==> config.mk <==
export PLATFORM = asap7
export DESIGN_NAME = mac_lanes
export DESIGN_NICKNAME = d
export VERILOG_FILES = /design/src/rtl/mac_lanes.sv
export SDC_FILE = /design/constraint.sdc
export NUM_CORES = 2
export LEC_CHECK = 0
export BUFFER_PORTS_ARGS = -buffer_cell BUFx4_ASAP7_75t_R
export CORE_MARGIN = 1.2
export CORE_UTILIZATION = 30
export CORNER = BC
export CTS_CLUSTER_DIAMETER = 20
export DETAILED_ROUTE_END_ITERATION = 10
export MAX_ROUTING_LAYER = M5
export SLEW_MARGIN = 20
export SYNTH_ARGS = -nofsm -noshare
export SYNTH_HDL_FRONTEND = slang
export SYNTH_SLANG_ARGS = --single-unit
==> constraint.sdc <==
# times in ps, capacitances in fF
create_clock -name clk -period 805 [get_ports clk]
set_input_delay 0 -clock clk [delete_from_list [all_inputs] [get_ports clk]]
set_output_delay 0 -clock clk [all_outputs]
set_load 5 [all_outputs]
==> src/rtl/mac_lanes.sv <==
// Multi-lane unsigned x signed multiply-accumulate with a 2-stage valid/ready pipeline.
// Optional round-half-up on the output path: define MAC_LANES_ROUND_EN.
module mac_lanes #(
  parameter int LANES     = 4,
  parameter int A_WIDTH   = 16,
  parameter int B_WIDTH   = 16,
  parameter int ACC_GUARD = 4,
  parameter int OUT_SCALE = 16,
  parameter int OUT_WIDTH = 16
) (
  input  logic                         clk,
  input  logic                         arst_n_in,
  input  logic                         in_valid,
  output logic                         in_ready,
  input  logic                         in_first,
  input  logic                         in_last,
  input  logic [LANES*A_WIDTH-1:0]     a_in,
  input  logic [LANES*B_WIDTH-1:0]     b_in,
  output logic                         out_valid,
  input  logic                         out_ready,
  output logic [LANES*OUT_WIDTH-1:0]   out_data,
  output logic [LANES-1:0]             out_sat
);

  localparam int PROD_WIDTH = A_WIDTH + B_WIDTH;
  localparam int ACC_WIDTH  = PROD_WIDTH + ACC_GUARD;
  // One spare bit so the rounding constant can never overflow the sum.
  localparam int SUM_WIDTH  = ACC_WIDTH + 1;

  typedef logic signed [PROD_WIDTH-1:0] prod_t;
  typedef logic signed [ACC_WIDTH-1:0]  acc_t;
  typedef logic signed [SUM_WIDTH-1:0]  sum_t;

  localparam sum_t OUT_MAX = (SUM_WIDTH'(1) <<< (OUT_WIDTH - 1)) - SUM_WIDTH'(1);
  localparam sum_t OUT_MIN = ~OUT_MAX;
`ifdef MAC_LANES_ROUND_EN
  localparam sum_t RND = (SUM_WIDTH'(1) << OUT_SCALE) >> 1;
`else
  localparam sum_t RND = '0;
`endif

  logic  s1_en, s2_en;
  logic  s1_valid, s1_first, s1_last;
  prod_t prod     [LANES];
  prod_t s1_prod  [LANES];
  acc_t  acc      [LANES];
  acc_t  acc_next [LANES];
  logic [LANES*OUT_WIDTH-1:0] data_next;
  logic [LANES-1:0]           sat_next;

  assign s2_en    = !out_valid || out_ready;
  assign s1_en    = !s1_valid || s2_en;
  assign in_ready = s1_en;

  // Zero-extend a and sign-extend b to the full product width; the exact
  // product always fits in A_WIDTH+B_WIDTH signed bits.
  always_comb begin
    logic [PROD_WIDTH-1:0] a_ext, b_ext;
    // NOTE: every combinational output gets a default before any branch so no latch is inferred.
    a_ext = '0;
    b_ext = '0;
    for (int i = 0; i < LANES; i++) begin
      a_ext   = {{B_WIDTH{1'b0}}, a_in[i*A_WIDTH +: A_WIDTH]};
      b_ext   = {{A_WIDTH{b_in[i*B_WIDTH + B_WIDTH - 1]}}, b_in[i*B_WIDTH +: B_WIDTH]};
      prod[i] = $signed(a_ext) * $signed(b_ext);
    end
  end

  // Accumulate, then scale / round / clip on the output path only.
  always_comb begin
    sum_t sum, shifted;
    sum       = '0;
    shifted   = '0;
    data_next = '0;
    sat_next  = '0;
    for (int i = 0; i < LANES; i++) begin
      acc_next[i] = s1_first ? acc_t'(s1_prod[i]) : acc[i] + acc_t'(s1_prod[i]);
      sum         = SUM_WIDTH'(acc_next[i]) + RND;
      shifted     = sum >>> OUT_SCALE;
      if (shifted > OUT_MAX) begin
        data_next[i*OUT_WIDTH +: OUT_WIDTH] = OUT_MAX[OUT_WIDTH-1:0];
        sat_next[i] = 1'b1;
      end else if (shifted < OUT_MIN) begin
        data_next[i*OUT_WIDTH +: OUT_WIDTH] = OUT_MIN[OUT_WIDTH-1:0];
        sat_next[i] = 1'b1;
      end else begin
        data_next[i*OUT_WIDTH +: OUT_WIDTH] = shifted[OUT_WIDTH-1:0];
      end
    end
  end

  // NOTE: state registers use non-blocking assignments so every flop samples pre-edge values.
  always_ff @(posedge clk or negedge arst_n_in) begin
    if (!arst_n_in) begin
      s1_valid  <= 1'b0;
      s1_first  <= 1'b0;
      s1_last   <= 1'b0;
      out_valid <= 1'b0;
      out_data  <= '0;
      out_sat   <= '0;
      // NOTE: the accumulator array is reset because a headless frame accumulates onto it.
      for (int i = 0; i < LANES; i++) begin
        s1_prod[i] <= '0;
        acc[i]     <= '0;
      end
    end else begin
      if (s1_en) begin
        s1_valid <= in_valid;
        s1_first <= in_first;
        s1_last  <= in_last;
        s1_prod  <= prod;
      end
      if (s2_en) begin
        if (s1_valid) begin
          acc <= acc_next;
          if (s1_last) begin
            out_data  <= data_next;
            out_sat   <= sat_next;
            out_valid <= 1'b1;
          end else begin
            out_valid <= 1'b0;
          end
        end else begin
          out_valid <= 1'b0;
        end
      end
    end
  end

endmodule

==> run metrics <==
RR Startpoint s1_prod[96]; Port-buffer cells 203; largest net degree at the start of global routing 98; CP Data Required Time 855 ps; DRC Markers 0; io pins 204; R2R Path End out_data[13]; GPL Wtd Cong 0.632; CP max stage delay 57 ps; share of synthesized registers carrying an async set or reset 1.00; max cap viols 0; Initial Utilization 0.302; Root Buffer BUFx16f; full die area 0.00318 mm²; Slowest cell on crit path FAx1; crit end category flop; CTS buffer count 22; Vias 59,770; setup violators final 0; first-pass GRT wire length 30,100 µm; core area 0.00290 mm²; GRT Overall Usage 0.0928; share of cells above drive strength 1 0.381; top routing layer in use M5; Mapped Area 874 µm²; Setup CP Type in -> reg; Slew @ Worst Pin 236 ps; FF+latch count, synth 344; unrepaired setup endpoints after global routing false; Antenna Nets Post-Route 0; status finished, final reports clean; Final Hold Viols 0; fill count 13,657; Die Height 56.4 µm; Area Growth Syn to Fin 4.71%; M3 WL 9620 µm; final clock skew 7.81 ps; post-synthesis sequential area ratio 0.149; Syn. warnings 1; M2 WL 7430 µm; post-route cell area 915 µm²; vias in the first global route 58,189; max_slew headroom 0.263; Crit Path Max Fanout 17; Area after DPL 896 µm²; Syn Area/Cell 0.115 µm²; Clock Path Buffers 3; num rows 199; remaining global-route overflow 0; total routed wirelength 18,900 µm; DR iter-0 viols 1,367; crit-path most repeated cell FAx1; Ant. Diodes 0; Reg clk slew, reported paths 16 ps; DP Wirelength 14,700 µm; Startpoint Class primary input; post-DR wirelength/cell 2.23 µm; H-tree Lvls 1; Max Slew Vio Count 0; 1st-pass router iterations 5; Setup TNS 0 ps; Cell variety after synth 54; Post-Syn Instances 7,605; nets 8,735; Synth Flop Type DFFASRHQNx1; vias per inst 7.08; DIE WIDTH 56.4 µm; # hold bufs at CTS 84; CTS tree built; CTS sink cnt 344; post-CTS setup buffers 0; R2R setup slack 249 ps; fin crit share 0.895; M4 WL 1440 µm; WP data arrival 771 ps; worst-skew pair later-pin latency 68 ps; minimum clock period 721 ps; r2r worst-path depth 20; Worst Hold Class in -> async; Fmax achieved 1390 MHz
==> cell type report <==
cell class              instances  area, µm²  share of cell area
well taps                     599       17.5              0.0191
flip-flops and latches        344        130               0.142
tie cells                     344       15.0              0.0164
repair buffers                316       30.3              0.0331
clock buffers                  31       11.1              0.0121
multi-input cells            5255        642               0.701
inverters                    1548       67.8              0.0741
clock inverters                 7       1.14             0.00124
==> Yosys cell counts (2+ instances only) <==
cell type	n	share of area
AND4x1	50	0.0058
AO21x1	377	0.038
OA222x2	2	0.00040
AOI211x1	13	0.0026
OA31x2	11	0.0028
OR4x1	31	0.0036
AND3x1	217	0.022
OR3x1	100	0.010
BUFx6f	4	0.00067
OA21x2	213	0.025
OAI22x1	32	0.0053
AO31x2	7	0.0019
OA211x2	84	0.011
AOI22x1	32	0.0053
AO32x1	52	0.0069
NAND2x1	301	0.030
OR2x2	218	0.022
AO22x1	9	0.0014
AND2x2	1077	0.11
NOR2x1	376	0.038
AOI221x1	2	0.00047
AO222x2	2	0.00040
FAx1	770	0.18
BUFx2	442	0.037
AO221x1	18	0.0030
OA22x2	23	0.0038
OAI21x1	70	0.0093
BUFx3	9	0.00090
NAND3x1	11	0.0020
AND5x1	6	0.00080
XOR2x2	291	0.053
AO211x2	9	0.0024
AOI21x1	139	0.019
OR5x1	7	0.00093
INVx1	1546	0.077
MAJx2	246	0.037
XNOR2x2	424	0.078
DFFASRHQNx1	344	0.15
NOR3x1	12	0.0022
XNOR2x1	2	0.00040
AO21x2	13	0.0015
==> worst max-delay path: cells and delay by family <==
kind | cells | cell delay, ps
AND/OR/NAND/NOR | 6 | 130
buffers and inverters | 4 | 72
AO/OA/AOI/OAI | 11 | 237
XOR/XNOR | 2 | 56
adder cells (fa/ha/maj) | 7 | 270
==> registers in the layout, indices dropped and copies added (netlist names) <==
signal,count
acc,144
s1_prod,128
out_data,64
out_sat,4
out_valid,1
s1_first,1
s1_last,1
s1_valid,1
==> kinds of logic (layout without fill, tap and decap cells) <==
group / count (synthesis) / in the layout / share of synthesized area
DFF: 344 / 344 / 0.149
other: 1 / 344 / 0.0000500
AOI/OAI and AO/OA: 1112 / 1112 / 0.141
adders and majority gates: 1016 / 1016 / 0.217
buffers and inverters: 2005 / 1902 / 0.116
xor gates and xnor gates: 717 / 717 / 0.132
and+or+nand+nor: 2410 / 2410 / 0.245
==> cells in the final DEF (no fill, tap or decap), drive strengths merged, types with 218 or more instances in the layout <==
cell / Yosys / routed
INV: 1548 / 1553
AND2: 1077 / 1077
FA: 770 / 770
XNOR2: 426 / 426
AO21: 390 / 390
NOR2: 376 / 376
BUF: 457 / 347
DFFASRHQN: 344 / 344
TIEHI: 1 / 344
NAND2: 302 / 302
XOR2: 291 / 291
MAJ: 246 / 246
AND3: 218 / 218
OR2: 218 / 218
==> worst max-delay path by stage <==
| stage | cells after the start | slack [ps] | endpoint | from |
|---|---|---|---|---|
| final | 30 | 84 | s1_prod[94] | b_in[17] |
| after detailed placement | 29 | 28 | s1_prod[94] | a_in[18] |
| after global placement | 29 | 30 | s1_prod[94] | a_in[18] |
| after global routing | 30 | 61 | s1_prod[94] | b_in[17] |
| after CTS | 30 | 95 | s1_prod[94] | b_in[17] |
| after floorplan | 31 | 47 | s1_prod[94] | a_in[16] |
==> metrics by stage <==
stage	hold WS [ps]	worst slack (ps)	instances	utilization
final	3.76	84.1	8444	0.316
after global routing	7.32	60.7	8444	0.316
after CTS	0.900	95.4	8442	0.316
after detailed placement	1.47	28.0	8320	0.309
after global placement	0.324	30.5	8320	0.309
after floorplan	-16.9	47.3	7948	-
==> metal layers <==
layer,vias up,global-route usage
M1,21690,-
M3,2631,0.152
M2,35221,0.173
M4,228,0.0121
M7,-,-
M5,0,0.00809
M6,0,-
Power is not shown: default switching activity piles up to over one toggle a cycle in this logic, so the estimate is an artifact.
